This run uses the IHP SG13G2 PDK with a modified .lib file. The gates' delay, capacitance and power values were changed, so the results differ from those of the original IHP SG13G2. The other PDK files (.lef, .gds, wire RC) are unchanged.

===== config.mk =====
export PLATFORM = ihp-sg13g2
export DESIGN_NAME = eth_rx_deframer
export DESIGN_NICKNAME = d
export VERILOG_FILES = /design/src/rtl/eth_rx_deframer.sv
export SDC_FILE = /design/constraint.sdc
export NUM_CORES = 1
export LEC_CHECK = 0
export BUFFER_PORTS_ARGS = -buffer_cell sg13g2_buf_1
export CAP_MARGIN = 20
export CORE_UTILIZATION = 49
export CTS_BUF_LIST = sg13g2_buf_2
export CTS_CLUSTER_SIZE = 5
export DETAILED_ROUTE_END_ITERATION = 10
export LIB_FILES = /design/modified/sg13g2_stdcell_typ_1p20V_25C.lib
export PLACE_DENSITY = 0.79
export SLEW_MARGIN = 10
export SYNTH_ARGS = -nofsm -noshare
export SYNTH_HDL_FRONTEND = slang
export SYNTH_SLANG_ARGS = --single-unit

===== constraint.sdc =====
create_clock -name clk -period 1.75 [get_ports clk]
set_input_delay 0.175 -clock clk [delete_from_list [all_inputs] [get_ports clk]]
set_output_delay 0.175 -clock clk [all_outputs]
set_load 0.005 [all_outputs]

===== src/rtl/eth_rx_deframer.sv =====
// eth_rx_deframer
// Receive-side deframer for the 2-flit Ethernet header carried on a 64-bit
// AXI-stream. Parses dst/src MAC, ethertype and dst id, filters on dst MAC,
// and forwards payload flits through a single output register stage.
//
// Ports:
//   clk, rst_n             clock, asynchronous active-low reset
//   stream_in_*            64-bit input stream (byte 0 at [63:56])
//   stream_out_*           payload stream, registered
//   hdr_valid              one-cycle pulse after an accepted header
//   hdr_mac_dst/src,
//   hdr_ethertype,
//   hdr_dst_id             metadata of the last accepted header
//   cnt_rx_ok/drop/err     forwarded / filtered / malformed frame counters
module eth_rx_deframer #(
    parameter logic [47:0] MAC_ADDR_FPGA = 48'hfa163e55ca02,
    parameter logic        PROMISC       = 1'b0,
    parameter int          CNT_W         = 32
) (
    input  logic             clk,
    input  logic             rst_n,
    input  logic [63:0]      stream_in_DATA,
    input  logic [7:0]       stream_in_KEEP,
    input  logic             stream_in_LAST,
    input  logic             stream_in_VALID,
    output logic             stream_in_READY,
    output logic [63:0]      stream_out_DATA,
    output logic [7:0]       stream_out_KEEP,
    output logic             stream_out_LAST,
    output logic             stream_out_VALID,
    input  logic             stream_out_READY,
    output logic             hdr_valid,
    output logic [47:0]      hdr_mac_dst,
    output logic [47:0]      hdr_mac_src,
    output logic [15:0]      hdr_ethertype,
    output logic [7:0]       hdr_dst_id,
    output logic [CNT_W-1:0] cnt_rx_ok,
    output logic [CNT_W-1:0] cnt_drop,
    output logic [CNT_W-1:0] cnt_err
);

    typedef enum logic [1:0] {
        HDR0    = 2'd0,
        HDR1    = 2'd1,
        PAYLOAD = 2'd2,
        DROP    = 2'd3
    } state_t;

    localparam logic [CNT_W-1:0] CNT_ONE = {{(CNT_W-1){1'b0}}, 1'b1};

    state_t           state_r;
    logic             ready_en_r;
    logic [47:0]      dst_sh_r;
    logic [15:0]      src_hi_sh_r;
    logic [63:0]      out_data_r;
    logic [7:0]       out_keep_r;
    logic             out_last_r;
    logic             out_valid_r;
    logic             hdr_valid_r;
    logic [47:0]      hdr_mac_dst_r;
    logic [47:0]      hdr_mac_src_r;
    logic [15:0]      hdr_ethertype_r;
    logic [7:0]       hdr_dst_id_r;
    logic [CNT_W-1:0] cnt_rx_ok_r;
    logic [CNT_W-1:0] cnt_drop_r;
    logic [CNT_W-1:0] cnt_err_r;

    logic in_ready_s;
    logic in_xfer_s;
    logic out_xfer_s;
    logic keep_full_s;
    logic dst_ok_s;

    // Handshake decode and dst MAC filter. READY is held low until the first
    // edge after reset; in PAYLOAD it follows the output register so a
    // draining register can take a new flit in the same cycle.
    always_comb begin
        in_ready_s  = 1'b0;
        keep_full_s = (stream_in_KEEP == 8'hff);
        dst_ok_s    = PROMISC || (dst_sh_r == MAC_ADDR_FPGA) ||
                      (dst_sh_r == 48'hffffffffffff);
        if (!ready_en_r) begin
            in_ready_s = 1'b0;
        end else if (state_r == PAYLOAD) begin
            in_ready_s = !out_valid_r || stream_out_READY;
        end else begin
            in_ready_s = 1'b1;
        end
        in_xfer_s  = stream_in_VALID && in_ready_s;
        out_xfer_s = out_valid_r && stream_out_READY;
    end

    // Header FSM, metadata latch, counters and payload output register.
    always_ff @(posedge clk or negedge rst_n) begin
        if (!rst_n) begin
            state_r         <= HDR0;
            ready_en_r      <= 1'b0;
            dst_sh_r        <= 48'd0;
            src_hi_sh_r     <= 16'd0;
            out_data_r      <= 64'd0;
            out_keep_r      <= 8'd0;
            out_last_r      <= 1'b0;
            out_valid_r     <= 1'b0;
            hdr_valid_r     <= 1'b0;
            hdr_mac_dst_r   <= 48'd0;
            hdr_mac_src_r   <= 48'd0;
            hdr_ethertype_r <= 16'd0;
            hdr_dst_id_r    <= 8'd0;
            cnt_rx_ok_r     <= {CNT_W{1'b0}};
            cnt_drop_r      <= {CNT_W{1'b0}};
            cnt_err_r       <= {CNT_W{1'b0}};
        end else begin
            ready_en_r  <= 1'b1;
            hdr_valid_r <= 1'b0;
            if (in_xfer_s) begin
                case (state_r)
                    HDR0: begin
                        if (stream_in_LAST || !keep_full_s) begin
                            cnt_err_r <= cnt_err_r + CNT_ONE;
                        end else begin
                            dst_sh_r    <= stream_in_DATA[63:16];
                            src_hi_sh_r <= stream_in_DATA[15:0];
                            state_r     <= HDR1;
                        end
                    end
                    HDR1: begin
                        if (stream_in_LAST || !keep_full_s) begin
                            cnt_err_r <= cnt_err_r + CNT_ONE;
                            state_r   <= HDR0;
                        end else if (dst_ok_s) begin
                            hdr_mac_dst_r   <= dst_sh_r;
                            hdr_mac_src_r   <= {src_hi_sh_r, stream_in_DATA[63:32]};
                            hdr_ethertype_r <= stream_in_DATA[31:16];
                            hdr_dst_id_r    <= stream_in_DATA[15:8];
                            hdr_valid_r     <= 1'b1;
                            state_r         <= PAYLOAD;
                        end else begin
                            state_r <= DROP;
                        end
                    end
                    PAYLOAD: begin
                        if (stream_in_LAST) begin
                            cnt_rx_ok_r <= cnt_rx_ok_r + CNT_ONE;
                            state_r     <= HDR0;
                        end
                    end
                    DROP: begin
                        if (stream_in_LAST) begin
                            cnt_drop_r <= cnt_drop_r + CNT_ONE;
                            state_r    <= HDR0;
                        end
                    end
                    default: state_r <= HDR0;
                endcase
            end
            // A load wins over a drain, so VALID stays high on back-to-back flits.
            if (in_xfer_s && (state_r == PAYLOAD)) begin
                out_data_r  <= stream_in_DATA;
                out_keep_r  <= stream_in_KEEP;
                out_last_r  <= stream_in_LAST;
                out_valid_r <= 1'b1;
            end else if (out_xfer_s) begin
                out_valid_r <= 1'b0;
            end
        end
    end

    assign stream_in_READY  = in_ready_s;
    assign stream_out_DATA  = out_data_r;
    assign stream_out_KEEP  = out_keep_r;
    assign stream_out_LAST  = out_last_r;
    assign stream_out_VALID = out_valid_r;
    assign hdr_valid        = hdr_valid_r;
    assign hdr_mac_dst      = hdr_mac_dst_r;
    assign hdr_mac_src      = hdr_mac_src_r;
    assign hdr_ethertype    = hdr_ethertype_r;
    assign hdr_dst_id       = hdr_dst_id_r;
    assign cnt_rx_ok        = cnt_rx_ok_r;
    assign cnt_drop         = cnt_drop_r;
    assign cnt_err          = cnt_err_r;

endmodule


===== ihp-sg13g2_excerpts/config.mk =====
# From ihp-sg13g2/config.mk (excerpt)
# The design's config.mk overrides what is set with ?=.
export DONT_USE_CELLS += \
sg13g2_lgcp_1 \
sg13g2_sighold \
sg13g2_slgcp_1 \
sg13g2_dfrbp_2
export IO_PLACER_V ?= Metal2
export IO_PLACER_H ?= Metal3
export CORE_MARGIN ?= 17.5
export PLACE_DENSITY ?= 0.65
export MIN_ROUTING_LAYER    ?= Metal2
export MAX_ROUTING_LAYER    ?= Metal5

===== ihp-sg13g2_excerpts/tech.lef =====
# From ihp-sg13g2/lef/sg13g2_tech.lef (excerpt)
LAYER Metal2
  TYPE ROUTING ;
  DIRECTION VERTICAL ;
  PITCH 0.48 ;
  WIDTH 0.20 ;
END Metal2
LAYER Metal3
  TYPE ROUTING ;
  DIRECTION HORIZONTAL ;
  PITCH 0.42 ;
  WIDTH 0.20 ;
END Metal3
LAYER Metal4
  TYPE ROUTING ;
  DIRECTION VERTICAL ;
  PITCH 0.48 ;
  WIDTH 0.20 ;
END Metal4
LAYER Metal5
  TYPE ROUTING ;
  DIRECTION HORIZONTAL ;
  PITCH 0.42 ;
  WIDTH 0.20 ;
END Metal5
# From ihp-sg13g2/lef/sg13g2_stdcell.lef (excerpt)
SITE CoreSite
  CLASS CORE ;
  SIZE 0.48 BY 3.78 ;
END CoreSite

===== ihp-sg13g2_excerpts/setRC.tcl =====
# From ihp-sg13g2/setRC.tcl (excerpt)
# kohm/um and pF/um, for estimates until the routed wires are extracted.
set_layer_rc -layer Metal2 -resistance 2.53519E-03 -capacitance 1.69121E-04
set_layer_rc -layer Metal3 -resistance 1.54329E-03 -capacitance 1.82832E-04
set_layer_rc -layer Metal4 -resistance 6.31424E-04 -capacitance 1.66454E-04
set_layer_rc -layer Metal5 -resistance 6.84051E-04 -capacitance 8.57431E-05
set_wire_rc -signal -resistance 2.07259E-03 -capacitance 1.73072E-04
set_wire_rc -clock -resistance 2.48603E-03 -capacitance 1.44812E-04

===== ihp-sg13g2_excerpts/modified/cells.lib =====
/* modified .lib (not the original values) */
/* An excerpt, not the whole library; the values are the modified ones that the flow read. Cells:
   for some kinds of gate, the type with the most total area after synthesis (run 1). Some cells of
   the worst setup path after synthesis (run 1) are included. Some of that path's arcs have their
   delay table, with only the index points near the path's slews and loads. Of an arc's conditions,
   only those that set its delay on the path are kept. Further tables are examples, with their first
   few index points only. Everything else is left out. */
/* /design/modified/sg13g2_stdcell_typ_1p20V_25C.lib (modified) */
library (sg13g2_stdcell_typ_1p20V_25C) {
  delay_model : table_lookup;
  capacitive_load_unit (1,pf);
  leakage_power_unit : "1pW";
  time_unit : "1ns";
  voltage_unit : "1V";
  input_threshold_pct_fall : 50;
  input_threshold_pct_rise : 50;
  nom_voltage : 1.2;
  output_threshold_pct_fall : 50;
  output_threshold_pct_rise : 50;
  slew_lower_threshold_pct_fall : 20;
  slew_lower_threshold_pct_rise : 20;
  slew_upper_threshold_pct_fall : 80;
  slew_upper_threshold_pct_rise : 80;
  power_lut_template (POWER_7x7ds1) {
    variable_1 : input_transition_time;
    variable_2 : total_output_net_capacitance;
  }
  lu_table_template (TIMING_DELAY_7x7ds1) {
    variable_1 : input_net_transition;
    variable_2 : total_output_net_capacitance;
  }
  power_lut_template (passive_POWER_7x1ds1) {
    variable_1 : input_transition_time;
  }
  cell (sg13g2_a21o_1) {
    area : 12.7008;
    cell_leakage_power : 258.022;
    pin (X) {
      direction : "output";
      function : "((A1*A2)+B1)";
      timing () {
        related_pin : "A1";
        timing_sense : positive_unate;
        timing_type : combinational;
        cell_rise (TIMING_DELAY_7x7ds1) {
          index_1 ("0.0186, 0.0966, 0.174");
          index_2 ("0.001, 0.0234, 0.039");
          values ( \
            "0.092884, 0.174179, 0.224794", \
            "0.134139, 0.215578, 0.266169", \
            "0.163377, 0.246107, 0.296737" \
          );
        }
      }
    }
    pin (A1) {
      direction : "input";
      capacitance : 0.00230994;
    }
    pin (A2) {
      direction : "input";
      capacitance : 0.00238624;
    }
    pin (B1) {
      direction : "input";
      capacitance : 0.00223689;
    }
  }
  cell (sg13g2_and2_1) {
    area : 9.072;
    cell_leakage_power : 361.914;
    pin (X) {
      direction : "output";
      function : "(A*B)";
      timing () {
        related_pin : "A";
        timing_sense : positive_unate;
        timing_type : combinational;
        cell_rise (TIMING_DELAY_7x7ds1) {
          index_1 ("0.0186, 0.0966, 0.174");
          index_2 ("0.001, 0.0234, 0.039");
          values ( \
            "0.0596677, 0.121574, 0.160907", \
            "0.0886385, 0.151421, 0.190685", \
            "0.10765, 0.171176, 0.210643" \
          );
        }
      }
    }
    pin (A) {
      direction : "input";
      capacitance : 0.00274596;
    }
    pin (B) {
      direction : "input";
      capacitance : 0.00273901;
    }
  }
  cell (sg13g2_buf_1) {
    area : 7.2576;
    pin (X) {
      direction : "output";
      function : "A";
      timing () {
        related_pin : "A";
        timing_sense : positive_unate;
        timing_type : combinational;
        cell_fall (TIMING_DELAY_7x7ds1) {
          index_1 ("0.0966, 0.174, 0.3294");
          index_2 ("0.001, 0.0234");
          values ( \
            "0.123093, 0.204676", \
            "0.151806, 0.235388", \
            "0.191124, 0.280208" \
          );
        }
      }
    }
    pin (A) {
      direction : "input";
      capacitance : 0.00205968;
    }
  }
  cell (sg13g2_buf_8) {
    area : 23.5872;
    cell_leakage_power : 1482.36;
    pin (X) {
      direction : "output";
      function : "A";
    }
    pin (A) {
      direction : "input";
      capacitance : 0.00779486;
    }
  }
  cell (sg13g2_dfrbpq_1) {
    area : 48.9888;
    cell_leakage_power : 1010.82;
    pin (Q) {
      direction : "output";
      function : "IQ";
      timing () {
        related_pin : "CLK";
        timing_sense : non_unate;
        timing_type : rising_edge;
        cell_rise (TIMING_DELAY_7x7ds1) {
          index_1 ("0.0186, 0.0966, 0.174");
          index_2 ("0.001, 0.0234");
          values ( \
            "0.209458, 0.296885", \
            "0.259803, 0.348001", \
            "0.2942, 0.382235" \
          );
        }
      }
    }
    pin (CLK) {
      direction : "input";
      capacitance : 0.00288047;
      internal_power () {
        rise_power (passive_POWER_7x1ds1) {
          index_1 ("0.0186, 0.0966, 0.174");
          values ( \
            "0.0111573, 0.0107671, 0.0107938" \
          );
        }
      }
    }
    pin (D) {
      direction : "input";
      capacitance : 0.0014764;
    }
    pin (RESET_B) {
      direction : "input";
      capacitance : 0.00529013;
    }
    ff (IQ,IQN) {
      clear : "RESET_B'";
      clocked_on : "CLK";
      next_state : "D";
    }
  }
  cell (sg13g2_inv_1) {
    area : 5.4432;
    cell_leakage_power : 83.7943;
    pin (Y) {
      direction : "output";
      function : "!(A)";
      timing () {
        related_pin : "A";
        timing_sense : negative_unate;
        timing_type : combinational;
        cell_rise (TIMING_DELAY_7x7ds1) {
          index_1 ("0.0186, 0.0966, 0.174");
          index_2 ("0.001, 0.0234, 0.039");
          values ( \
            "0.0205647, 0.0848969, 0.128137", \
            "0.0398334, 0.127379, 0.172342", \
            "0.0494593, 0.16103, 0.211237" \
          );
        }
      }
    }
    pin (A) {
      direction : "input";
      capacitance : 0.00266673;
    }
  }
  cell (sg13g2_mux2_1) {
    area : 18.144;
    cell_leakage_power : 507.458;
    pin (X) {
      direction : "output";
      function : "(!S*A0)+(S*A1)";
      timing () {
        related_pin : "A0";
        timing_sense : positive_unate;
        timing_type : combinational;
        cell_rise (TIMING_DELAY_7x7ds1) {
          index_1 ("0.0186, 0.0966, 0.174");
          index_2 ("0.001, 0.0234, 0.039");
          values ( \
            "0.104202, 0.197346, 0.255893", \
            "0.151042, 0.244625, 0.3033", \
            "0.182917, 0.277677, 0.336541" \
          );
        }
      }
      internal_power () {
        related_pin : "S";
        rise_power (POWER_7x7ds1) {
          index_1 ("0.0186, 0.0966");
          index_2 ("0.001, 0.0234");
          values ( \
            "0.00798756, 0.00832249", \
            "0.00790718, 0.00822512" \
          );
        }
      }
    }
    pin (A0) {
      direction : "input";
      capacitance : 0.00350349;
    }
    pin (A1) {
      direction : "input";
      capacitance : 0.00363461;
    }
    pin (S) {
      direction : "input";
      capacitance : 0.00636339;
    }
  }
  cell (sg13g2_nand4_1) {
    area : 10.8864;
    cell_leakage_power : 201.458;
    pin (Y) {
      direction : "output";
      function : "!(A*B*C*D)";
      timing () {
        related_pin : "B";
        timing_sense : negative_unate;
        timing_type : combinational;
        cell_fall (TIMING_DELAY_7x7ds1) {
          index_1 ("0.0186, 0.0966, 0.174, 0.3294");
          index_2 ("0.001, 0.0234");
          values ( \
            "0.0726477, 0.254182", \
            "0.0990466, 0.28685", \
            "0.117847, 0.317827", \
            "0.145011, 0.374165" \
          );
        }
      }
    }
    pin (A) {
      direction : "input";
      capacitance : 0.00261264;
    }
    pin (B) {
      direction : "input";
      capacitance : 0.00273941;
    }
    pin (C) {
      direction : "input";
      capacitance : 0.00275645;
    }
    pin (D) {
      direction : "input";
      capacitance : 0.0027294;
    }
  }
  cell (sg13g2_nor4_1) {
    area : 10.8864;
    cell_leakage_power : 150.64;
    pin (Y) {
      direction : "output";
      function : "!(A+B+C+D)";
      timing () {
        related_pin : "C";
        timing_sense : negative_unate;
        timing_type : combinational;
        cell_rise (TIMING_DELAY_7x7ds1) {
          index_1 ("0.0186, 0.0966, 0.174");
          index_2 ("0.001, 0.0234");
          values ( \
            "0.151329, 0.565049", \
            "0.188427, 0.6051", \
            "0.214748, 0.643045" \
          );
        }
      }
    }
    pin (A) {
      direction : "input";
      capacitance : 0.00298675;
    }
    pin (B) {
      direction : "input";
      capacitance : 0.003003;
    }
    pin (C) {
      direction : "input";
      capacitance : 0.00297233;
    }
    pin (D) {
      direction : "input";
      capacitance : 0.00283259;
    }
  }
  cell (sg13g2_o21ai_1) {
    area : 9.072;
    cell_leakage_power : 170.964;
    pin (Y) {
      direction : "output";
      function : "!((A1+A2)*B1)";
      timing () {
        related_pin : "A1";
        timing_sense : negative_unate;
        timing_type : combinational;
        cell_rise (TIMING_DELAY_7x7ds1) {
          index_1 ("0.0186, 0.0966, 0.174");
          index_2 ("0.001, 0.0234");
          values ( \
            "0.0828835, 0.277297", \
            "0.118232, 0.31748", \
            "0.141216, 0.351869" \
          );
        }
      }
    }
    pin (A1) {
      direction : "input";
      capacitance : 0.00296696;
    }
    pin (A2) {
      direction : "input";
      capacitance : 0.00293973;
    }
    pin (B1) {
      direction : "input";
      capacitance : 0.00282447;
    }
  }
  cell (sg13g2_or4_1) {
    area : 14.5152;
    cell_leakage_power : 182.44;
    pin (X) {
      direction : "output";
      function : "(A+B+C+D)";
      timing () {
        related_pin : "A";
        timing_sense : positive_unate;
        timing_type : combinational;
        cell_rise (TIMING_DELAY_7x7ds1) {
          index_1 ("0.0186, 0.0966");
          index_2 ("0.001, 0.0234");
          values ( \
            "0.0857885, 0.174233", \
            "0.1405, 0.22875" \
          );
        }
      }
    }
    pin (A) {
      direction : "input";
      capacitance : 0.00271724;
    }
    pin (B) {
      direction : "input";
      capacitance : 0.00262201;
    }
    pin (C) {
      direction : "input";
      capacitance : 0.00258761;
    }
    pin (D) {
      direction : "input";
      capacitance : 0.0025014;
    }
  }
  cell (sg13g2_tiehi) {
    area : 7.2576;
    cell_leakage_power : 138.197;
    pin (L_HI) {
      direction : "output";
      function : "1";
    }
  }
  cell (sg13g2_xnor2_1) {
    area : 14.5152;
    cell_leakage_power : 319.418;
    pin (Y) {
      direction : "output";
      function : "!(A^B)";
      internal_power () {
        related_pin : "B";
        rise_power (POWER_7x7ds1) {
          index_1 ("0.0186, 0.0966, 0.174");
          index_2 ("0.001, 0.0234");
          values ( \
            "0.00564781, 0.00562434", \
            "0.0054084, 0.00552034", \
            "0.00541237, 0.00553023" \
          );
        }
      }
    }
    pin (A) {
      direction : "input";
      capacitance : 0.00646506;
    }
    pin (B) {
      direction : "input";
      capacitance : 0.00585156;
    }
  }
  cell (sg13g2_xor2_1) {
    area : 14.5152;
    pin (X) {
      direction : "output";
      function : "(A^B)";
      timing () {
        related_pin : "B";
        timing_sense : positive_unate;
        timing_type : combinational;
        when : "!A";
        cell_rise (TIMING_DELAY_7x7ds1) {
          index_1 ("0.0966, 0.174, 0.3294");
          index_2 ("0.001, 0.0234, 0.039");
          values ( \
            "0.107238, 0.239204, 0.329724", \
            "0.128743, 0.260786, 0.351294", \
            "0.160493, 0.292861, 0.383585" \
          );
        }
      }
    }
    pin (A) {
      direction : "input";
      capacitance : 0.00660706;
    }
    pin (B) {
      direction : "input";
      capacitance : 0.00590595;
    }
  }
}

# results with the modified .lib
* Use of the excerpt's cells after synthesis (run 1)
Instances and area:
- dfrbpq_1 | number 358, area 17538.0 µm²
- mux2_1 | number 207, area 3755.8 µm²
- xnor2_1 | number 69, area 1001.5 µm²
- nand4_1 | number 39, area 424.6 µm²
- xor2_1 | number 27, area 391.9 µm²
- a21o_1 | number 25, area 317.5 µm²
- buf_8 | number 9, area 212.3 µm²
- nor4_1 | number 16, area 174.2 µm²
- buf_1 | number 21, area 152.4 µm²
- inv_1 | number 19, area 103.4 µm²
- and2_1 | number 11, area 99.8 µm²
- o21ai_1 | number 6, area 54.4 µm²
- or4_1 | number 3, area 43.5 µm²
- tiehi | number 1, area 7.3 µm²
- types not in the excerpt (17) | number 176, area 1681.9 µm²
- total | number 987, area 25958.6 µm²

* Worst setup path after synthesis (run 1), arc by arc
Ideal clock, no wire load.
Launch: path type register to register, clock arrival at the launching flip-flop 0.0000 ns
Arc by arc:
- dfrbpq_1 | timing arc CLK -> Q, edge in and out rise -> rise, slew at the input 0.0000 ns, fanout 4, load 0.0172 pF, arc delay 0.2604 ns, arrival at the output 0.2604 ns
- nand4_1 | timing arc B -> Y, edge in and out rise -> fall, slew at the input 0.1060 ns, fanout 2, load 0.0061 pF, arc delay 0.1443 ns, arrival at the output 0.4046 ns
- nor4_1 | timing arc B -> Y, edge in and out fall -> rise, slew at the input 0.1189 ns, fanout 5, load 0.0138 pF, arc delay 0.4575 ns, arrival at the output 0.8621 ns
- nand3_1 | timing arc A -> Y, edge in and out rise -> fall, slew at the input 0.4502 ns, fanout 1, load 0.0020 pF, arc delay 0.1338 ns, arrival at the output 0.9960 ns
- buf_1 | timing arc A -> X, edge in and out fall -> fall, slew at the input 0.1081 ns, fanout 4, load 0.0122 pF, arc delay 0.1681 ns, arrival at the output 1.1641 ns
- buf_4 | timing arc A -> X, edge in and out fall -> fall, slew at the input 0.0705 ns, fanout 10, load 0.0327 pF, arc delay 0.1577 ns, arrival at the output 1.3218 ns
- nor4_1 | timing arc C -> Y, edge in and out fall -> rise, slew at the input 0.0588 ns, fanout 1, load 0.0060 pF, arc delay 0.2631 ns, arrival at the output 1.5850 ns
- xor2_1 | timing arc B -> X, edge in and out rise -> rise, slew at the input 0.2662 ns, fanout 1, load 0.0015 pF, arc delay 0.1503 ns, arrival at the output 1.7353 ns
At the end point: arrival 1.7353 ns, data required time 1.5781 ns, slack -0.1572 ns

# results with the modified .lib
==> impl_metrics.toml, run 1 <==
[routing]
wirelength_um = 60100
vias = 10900
wl_per_cell_um = 32.0
wl_metal3_um = 25800
drc_errors = 0
via_per_inst = 5.81
drt_pass1_iterations = 5
wl_metal2_um = 32400
drtIter0Drc = 534
postRouteAntennaNets = 0
dr_wl_metal4_um = 1870

[clock_network]
tritoncts = "built"
cts_buffer_depth = 3
clock-sinks = 358
cts-buffers-inserted = 106
root_buffer = "buf_2"
cts.clk_slew.worst_paths_ns = 0.08
clk_latency_ns = 0.78
cts-htree-levels = 4

[timing]
period_needed_ns = 2.07
hold-worst-slack_ns = 0.186
slew_viol_final = 0
drv_fanout = 1
final_hold_viol_count = 0
slew_headroom = 0.759
worst_slew_pin_slew_ns = 0.605
rsz0062_at_grt = "true"
skew_ns = 0.0880
worst_slack_ns = -0.316
setup_viol = 179
fmax_mhz = 484
period_share = 1.18

[flow_run]
cap_viol_max_count = 0

[critical_path]
r2r_start = "dst_sh_r[21]"
crit_path_max_incr_delay_ns = 0.34
crit_chain = "nand4_1 -> nor4_2 -> a22oi_1 -> or3_2 -> buf_8 -> buf_2 -> mux2_1"
criticalPathCategory = "flip-flop to flip-flop"
cp.required_ns = 2.34
rrSetupSlack_ns = -0.32
crit_slowest_cell = "or3_2"
worst-path-max-fanout = 8
start_kind = "flip-flop"
critPathCaptureType = "flip-flop"
rr_endpoint = "hdr_mac_src[28]"
cp.arrival_ns = 2.66
path_buf_inv = 2
crit_start = "dst_sh_r[21]"
critPathTopFamily = "simple AND/OR/NAND/NOR gates"
r2r_cells = 7

[worst_hold_path]
whs_endpoint = "hdr_valid"
hp-class = "primary input to flip-flop"
hold_path.startpoint = "stream_in_KEEP[6]"
hold_depth = 6

[floorplanning]
tapcell.inserted = 0
coreArea_um2 = 52000
num_rows = 60
die-height_um = 265
io_pins = 369
start_util = 0.499
die_width_um = 265
die_area_um2 = 70300

[placed_design]
place_ws_ns = -0.424
dp_hpwl_um = 42900
gp_congestion = 0.590
port_buffers = 368

[finish]
utilization = 0.679
fin_nets = 1903
n_antenna_cell = 0
syn_to_final_growth_pct = 36.1
fillers = 2139
drive_above_1_share = 0.173

[yosys]
ys_top_cells_by_area = "dfrbpq_1 (68%), mux2_1 (14%), xnor2_1 (3.9%)"
synth_area_leader_cell = "dfrbpq_1"
syn_avg_cell_area_um2 = 26.3
synth_ff_type = "dfrbpq_1"
yosysWarningCount = 1
syn_inst = 987
synth_nets = 1064
synth_area_um2 = 26000
synth_top_cell_area_share = 0.676
synthDistinctLibCells = 31
synth.yosys.seq_area_share = 0.676
synth-seq-cells = 358

[global_route]
grt_max_degree = 17
antenna_found_initial = 0
overflow = 0
grt.total_usage = 0.106
grt_pass1_wl_um = 86700
grt_pass1_vias = 11400

[pwr]
powerDensity_nw_per_um2 = 416
clkPwrFrac = 0.207
power.switching_mw = 2.46
p_int_mw = 12.2
leakagePower_nw = 3050
vdd_drop_max_mv = 4.49
swShare = 0.167
pwr-share-comb = 0.036
power_frac_seq = 0.757

[outcome]
status = "finished, violations left"
violations = "fanout limit, setup timing"
[registers in the layout, indices dropped and copies added, names as in the netlist]
register          flops
cnt_drop             32
cnt_err              32
cnt_rx_ok            32
dst_sh_r             48
hdr_dst_id            8
hdr_ethertype        16
hdr_mac_dst          48
hdr_mac_src          48
hdr_valid             1
ready_en_r            1
src_hi_sh_r          16
state_r               2
stream_out_DATA      64
stream_out_KEEP       8
stream_out_LAST       1
stream_out_VALID      1
[through the flow]
| step | power (mW) | TNS (ns) | std cells | cell area [um2] |
|---|---|---|---|---|
| 6_report | 14.7 | -34.93 | 1879 | 35300 |
| 5_1_grt | 15.1 | -63.01 | 1879 | 35300 |
| 4_1_cts | 14.6 | -28.40 | 1838 | 34400 |
| 3_5_place_dp | 11.8 | -58.11 | 1583 | 31200 |
| 3_3_place_gp | 11.8 | -66.71 | 1581 | 31200 |
| 2_1_floorplan | 11.5 | -8.91 | 987 | 26100 |
[final cells by class]
class                           count  area (um2)  area share
Inverter                           19         103     0.00293
Timing Repair Buffer              780        8340       0.236
Clock buffer                      113        1030      0.0290
Sequential cell                   358       17600       0.497
Clock inverter                     48         283     0.00801
Multi-Input combinational cell    560        8020       0.227
Tie cell                            1        7.26    0.000205
[tightest hold or removal path: cells and delay by family]
kind	cells	cell delay, ns
buffers and inverters	2	0.42
AND/OR/NAND/NOR	4	0.33
[cell usage after synthesis (19+ instances only)]
cell type	number
nand3_1	30
dfrbpq_1	358
nor2_1	23
nand2b_1	25
inv_1	19
nand4_1	39
nand2_1	38
xor2_1	27
xnor2_1	69
buf_1	21
mux2_1	207
a21o_1	25
[power by group through the flow]
stage / sequential, mW / clock, mW / combinational (mW)
after CTS: 11.1 / 3.00 / 0.504
after detailed placement: 11.4 / 0 / 0.410
final: 11.1 / 3.04 / 0.526
after floorplan: 11.4 / 0 / 0.0645
after global routing: 11.1 / 3.42 / 0.576
after global placement: 11.4 / 0 / 0.400
[logic make-up (layout without fill, tap and decap cells)]
group | Yosys count | in the layout | share of synthesized area
mux | 208 | 208 | 0.145
xor+xnor | 96 | 96 | 0.0537
flops | 358 | 358 | 0.676
compound gates | 33 | 33 | 0.0151
other cells | 1 | 1 | 0.000280
buf+inv | 68 | 960 | 0.0270
simple gates | 223 | 223 | 0.0829
[placed cells by master, fill, tap and decap left out, drive strengths merged]
cell	count
nand4	39
dlygate4sd2	1
buf	814
dlygate4sd3	78
dfrbpq	358
and2	11
or3	1
or4	3
nand3	30
inv	67
nor3	15
nor2	23
and3	5
nand2b	25
or2	2
a21o	25
o21ai	6
mux2	208
a21oi	1
a22oi	1
xor2	27
and4	6
tiehi	1
xnor2	69
nand2	40
nor2b	2
nor4	21
[how the worst max path moves through the flow]
stage	end	slack, ns	depth (start not counted)
after global routing	hdr_mac_dst[15]	-0.42	8
after floorplan	stream_out_DATA[10]	-0.11	7
after CTS	hdr_ethertype[13]	-0.30	7
final	hdr_mac_src[28]	-0.32	7
after global placement	hdr_mac_src[31]	-0.50	8
after detailed placement	hdr_mac_src[31]	-0.42	8
[metal layers]
| layer | global-route usage | share of wire |
|---|---|---|
| Metal4 | 0.00490 | 0.031 |
| Metal5 | 0 | 0 |
| Metal3 | 0.165 | 0.43 |
| Metal2 | 0.263 | 0.54 |
[repair_timing]
| action | 4_1_cts | 5_1_grt |
|---|---|---|
| pin swaps | 23 | 51 |
| setup buffers | 19 | 49 |
| hold buffers | 78 | 1 |
| endpoints found under the hold margin | 203 | 1 |
| resized for setup | 60 | 87 |
| setup endpoints to repair | 269 | 302 |
Note: power is estimated with default switching activity, not from simulation.
==> run 2: changes to the inputs <==
CTS_CLUSTER_DIAMETER = 50   (was default)
PLACE_DENSITY = 0.89   (was 0.79)
RECOVER_POWER = 50   (was default)
# results with the modified .lib
==> run 2 against run 1 <==
  * The flow still finishes with violations (fanout limit, setup timing)
  * Clock skew increased by 0.020 ns
  * Via count increased by 4.3%
  * Sequential share of layout area decreased by 0.39 points
  * Utilization increased by 0.53 points
  * Clock power decreased by 8.2%
  * Count of clock-buffer cells in the layout decreased by 16
  * Critical path type unchanged
  * Critical endpoint is now hdr_mac_dst[39]
  * Largest cell class unchanged
==> impl_metrics.toml, run 2 (synthesized netlist as in run 1, its figures left out) <==
[placed_design]
port_buffers = 368
place_inst = 1583
gp_congestion = 0.579
dp_hpwl_um = 43800

[critical_path]
start_kind = "flip-flop"
rrSetupSlack_ns = -0.48
worst-path-max-fanout = 5
critPathCaptureType = "flip-flop"
cp.required_ns = 2.31
cp.arrival_ns = 2.80
criticalPathCategory = "flip-flop to flip-flop"

[flow_run]
cap_viol_max_count = 0

[clock_network]
clk_latency_ns = 0.78
cts.clk_slew.worst_paths_ns = 0.11
cts_buffer_depth = 3
cts-htree-levels = 4
clock-sinks = 358
root_buffer = "buf_2"
tritoncts = "built"
cts-buffers-inserted = 90

[floorplanning]
io_pins = 369
die_width_um = 265
die_area_um2 = 70300
start_util = 0.499
num_rows = 60
die-height_um = 265
tapcell.inserted = 0
coreArea_um2 = 52000

[routing]
via_per_inst = 6.25
drc_errors = 0
drt_pass1_iterations = 4
postRouteAntennaNets = 0
drtIter0Drc = 811
wirelength_um = 66100
wl_per_cell_um = 36.2
vias = 11400

[timing]
worst_slack_ns = -0.485
drv_fanout = 1
rsz0062_at_grt = "true"
setup_viol = 261
worst_slew_pin_slew_ns = 0.458
slew_headroom = 0.817
setup_tns_ns = -64.35
period_share = 1.28
period_needed_ns = 2.23
final_hold_viol_count = 0
skew_ns = 0.108
fmax_mhz = 448
slew_viol_final = 0

[finish]
seqCellArea_um2 = 17500
n_antenna_cell = 0
layoutNonFillerInstCount = 1824
multi_input_area_um2 = 8100
layout_commonest_cell = "buf_1"
largest_register_ff_count = 64
fin_nets = 1892
utilization = 0.684
drive_above_1_share = 0.164
syn_to_final_growth_pct = 37.2
mostFrequentLayoutCells = "buf_1 (586), dfrbpq_1 (352), mux2_1 (207)"
fillers = 2046

[outcome]
status = "finished, violations left"
violations = "fanout limit, setup timing"

[global_route]
antenna_found_initial = 0
grt.total_usage = 0.116
overflow = 0
grt_pass1_vias = 11500
grt_max_degree = 17
grt_pass1_wl_um = 93300

[pwr]
leakagePower_nw = 3060
vdd_drop_max_mv = 4.83
total_power_mw = 14.4
powerDensity_nw_per_um2 = 404

[worst_hold_path]
hp-class = "primary input to flip-flop"
run 2: cell type report:
class,count,share of cell area
sequential,358,0.493
clock inverter,4,0.000815
clock buffer,97,0.0247
tie,1,0.000204
timing repair buffer,785,0.251
multi-input combinational,560,0.227
inverter,19,0.00290
run 2: layer usage:
metal	wire [um]	global-route usage	vias up
Metal4	2990	0.00460	2
Metal1	-	-	5399
Metal3	25900	0.164	424
Metal2	37200	0.310	5570
Metal5	7	0	-
run 2: worst paths after layout:
path                               startpoint             endpoint  cells past startpoint
max                              dst_sh_r[12]      hdr_mac_dst[39]                      9
min reg2reg                   hdr_mac_dst[25]      hdr_mac_dst[25]                      1
min in group asynchronous               rst_n  stream_out_DATA[52]                      3
max in group asynchronous               rst_n        cnt_rx_ok[10]                      6
min                        stream_in_DATA[37]  stream_out_DATA[37]                      3
max reg2reg                      dst_sh_r[12]      hdr_mac_dst[39]                      9
run 2: timing repair:
action                                  in CTS  in global routing
endpoints found under the hold margin      199                  2
hold buffers                                76                  1
setup buffers                               40                 41
resized for setup                          169                 88
pin swaps                                   59                 52
endpoints found under the setup margin     287                343
run 2: through the flow:
stage | hold slack [ns] | area (um2) | setup WS [ns]
floorplan | 0.305 | 26100 | -0.109
global placement | 0.344 | 30800 | -0.395
detailed placement | 0.348 | 30800 | -0.965
CTS | 0.251 | 35000 | -0.301
global route | 0.151 | 35600 | -0.570
finish | 0.295 | 35600 | -0.485
run 2: critical path: stages, from the launching register on:
cell and delay, ns:
dfrbpq_1 0.30, buf_1 0.17, nor4_2 0.32, and4_1 0.22, a22oi_1 0.13, buf_1 0.17, nor4_2 0.30, buf_8 0.24
buf_8 0.13, a21o_1 0.08
run 2: where the power goes:
| group | total (mW) | switching (mW) | internal (mW) |
|---|---|---|---|
| Combinational | 0.508 | 0.331 | 0.176 |
| Clock | 2.79 | 2.03 | 0.763 |
| Sequential | 11.1 | 0.0347 | 11.1 |
==> run 3: changes to the inputs <==
BUFFER_PORTS_ARGS = default   (was -buffer_cell sg13g2_buf_1)
CORE_UTILIZATION = 56   (was 49)
DONT_BUFFER_PORTS = 1   (was default)
# results with the modified .lib
==> run 3 against run 2 <==
  * The flow finishes with violations (hold timing, fanout limit, setup timing)
  * Sequential power is essentially flat
  * First-iteration DRC count shrank 18%
  * Routed wire length shrank 12%
  * Highest routed layer unchanged
  * Critical endpoint is now hdr_ethertype[11]
  * Power shrank 1.6%
  * Utilization grew 2.6 points
==> impl_metrics.toml, run 3 (synthesized netlist as in run 1, its figures left out) <==
[outcome]
status = "finished, violations left"
violations = "hold timing, fanout limit, setup timing"

[global_route]
grt_pass1_vias = 9526
grt.total_usage = 0.110
antenna_found_initial = 0
grt_pass1_wl_um = 78600
grt_max_degree = 359
overflow = 0

[timing]
worst_slew_pin_slew_ns = 1.23
slew_headroom = 0.511
period_share = 1.30
worst_slack_ns = -0.526
skew_ns = 0.0682
setup_viol = 341
drv_fanout = 2
period_needed_ns = 2.28
hold-worst-slack_ns = -0.388
slew_viol_final = 0
fmax_mhz = 439
final_hold_viol_count = 328
rsz0062_at_grt = "true"

[finish]
mostFrequentLayoutCells = "dfrbpq_1 (353), mux2_1 (207), buf_1 (157)"
layoutNonFillerInstCount = 1385
fillers = 1646
syn_to_final_growth_pct = 24.6
fin_nets = 1453
layout_commonest_cell = "dfrbpq_1"
n_antenna_cell = 0
largest_register_ff_count = 64
drive_above_1_share = 0.196

[routing]
via_per_inst = 6.88
vias = 9525
wirelength_um = 57900
drc_errors = 0
drt_pass1_iterations = 5
drtIter0Drc = 662
wl_metal3_um = 23600
dr_wl_metal4_um = 1990
wl_per_cell_um = 41.8
postRouteAntennaNets = 0
wl_metal2_um = 32300

[pwr]
powerDensity_nw_per_um2 = 438
leakagePower_nw = 2550
total_power_mw = 14.2
vdd_drop_max_mv = 12.6

[placed_design]
port_buffers = 0
gp_congestion = 0.586
dp_hpwl_um = 37200
place_inst = 1142

[critical_path]
r2r_cells = 9
crit_chain = "nand4_1 -> nor4_2 -> a22oi_1 -> or3_2 -> buf_16 -> buf_16 -> buf_1 -> buf_16 -> mux2_1"
critPathCaptureType = "flip-flop"
worst-path-max-fanout = 7
cpMostUsedCell = "buf_16"
cp.required_ns = 2.33
crit_slowest_cell = "nor4_2"
criticalPathCategory = "flip-flop to flip-flop"
start_kind = "flip-flop"
rr_endpoint = "hdr_ethertype[11]"
r2r_start = "dst_sh_r[10]"
rrSetupSlack_ns = -0.53
crit_path_max_incr_delay_ns = 0.36
cp.arrival_ns = 2.86

[clock_network]
cts-buffers-inserted = 90
tritoncts = "built"
cts_buffer_depth = 3
clock-sinks = 358
cts.clk_slew.worst_paths_ns = 0.11
root_buffer = "buf_2"
clk_latency_ns = 0.78
cts-htree-levels = 4

[floorplanning]
coreArea_um2 = 45500
start_util = 0.570
die-height_um = 250
die_area_um2 = 62700
tapcell.inserted = 0
num_rows = 56
die_width_um = 250
io_pins = 369

[flow_run]
cap_viol_max_count = 0

[worst_hold_path]
hp-class = "primary input to async pin"
[run 3: cell count changes in the layout (fill, tap and decap cells not counted), sizes merged]
cell,before,now
dlygate4sd3,76,78
buf,806,363
dlygate4sd2,0,2
[run 3: through the flow]
step	instance area (um2)	hold slack [ns]	utilization	worst slack, ns	TNS [ns]
detailed placement	27800	0.353	0.611	-1.25	-96.03
CTS	30600	-0.257	0.672	-0.454	-52.50
global placement	27800	0.333	0.610	-0.517	-61.48
finish	32300	-0.388	0.711	-0.526	-91.01
global route	32300	-0.138	0.711	-0.630	-136.51
floorplan	26100	0.305	-	-0.109	-8.91
[run 3: worst max-delay path by stage]
stage	start	end	cells past startpoint
5_1_grt	dst_sh_r[10]	hdr_ethertype[11]	9
4_1_cts	dst_sh_r[21]	hdr_ethertype[10]	9
3_3_place_gp	dst_sh_r[32]	hdr_mac_src[39]	8
3_5_place_dp	dst_sh_r[32]	hdr_dst_id[4]	9
2_1_floorplan	state_r[1]	stream_out_DATA[10]	7
6_report	dst_sh_r[10]	hdr_ethertype[11]	9
[run 3: power breakdown]
group	switching, mW	internal (mW)
combinational	0.179	0.121
clock	2.01	0.763
sequential	0.0315	11.1
total	2.22	11.9
[run 3: final cells by class]
class                           count  area (um2)  area share
Timing Repair Buffer              346        5770       0.178
Clock inverter                      4        27.2    0.000841
Tie cell                            1        7.26    0.000224
Inverter                           19         103     0.00320
Clock buffer                       97         880      0.0272
Sequential cell                   358       17500       0.543
Multi-Input combinational cell    560        8010       0.248
[run 3: metal layers]
layer | GRT usage | up-vias | share of wire
Metal2 | 0.285 | 4731 | 0.56
Metal1 | - | 4518 | -
Metal3 | 0.164 | 268 | 0.41
Metal4 | 0.00367 | 8 | 0.034
Metal5 | 0 | - | 0.00047
[run 3: repair_timing]
item	4_1_cts	5_1_grt
setup buffers	14	56
endpoints found under the hold margin	383	30
gates resized for setup	59	131
setup endpoints to repair	298	324
pin swaps	14	41
hold buffers	78	1
[run 3: worst max-delay path: cells and delay by family, from the launching register on]
family / cells / cell delay [ns]
AO/OA/AOI/OAI: 1 / 0.19
buffers and inverters: 4 / 0.59
multiplexers: 1 / 0.17
flip-flops: 1 / 0.33
AND/OR/NAND/NOR: 3 / 0.83
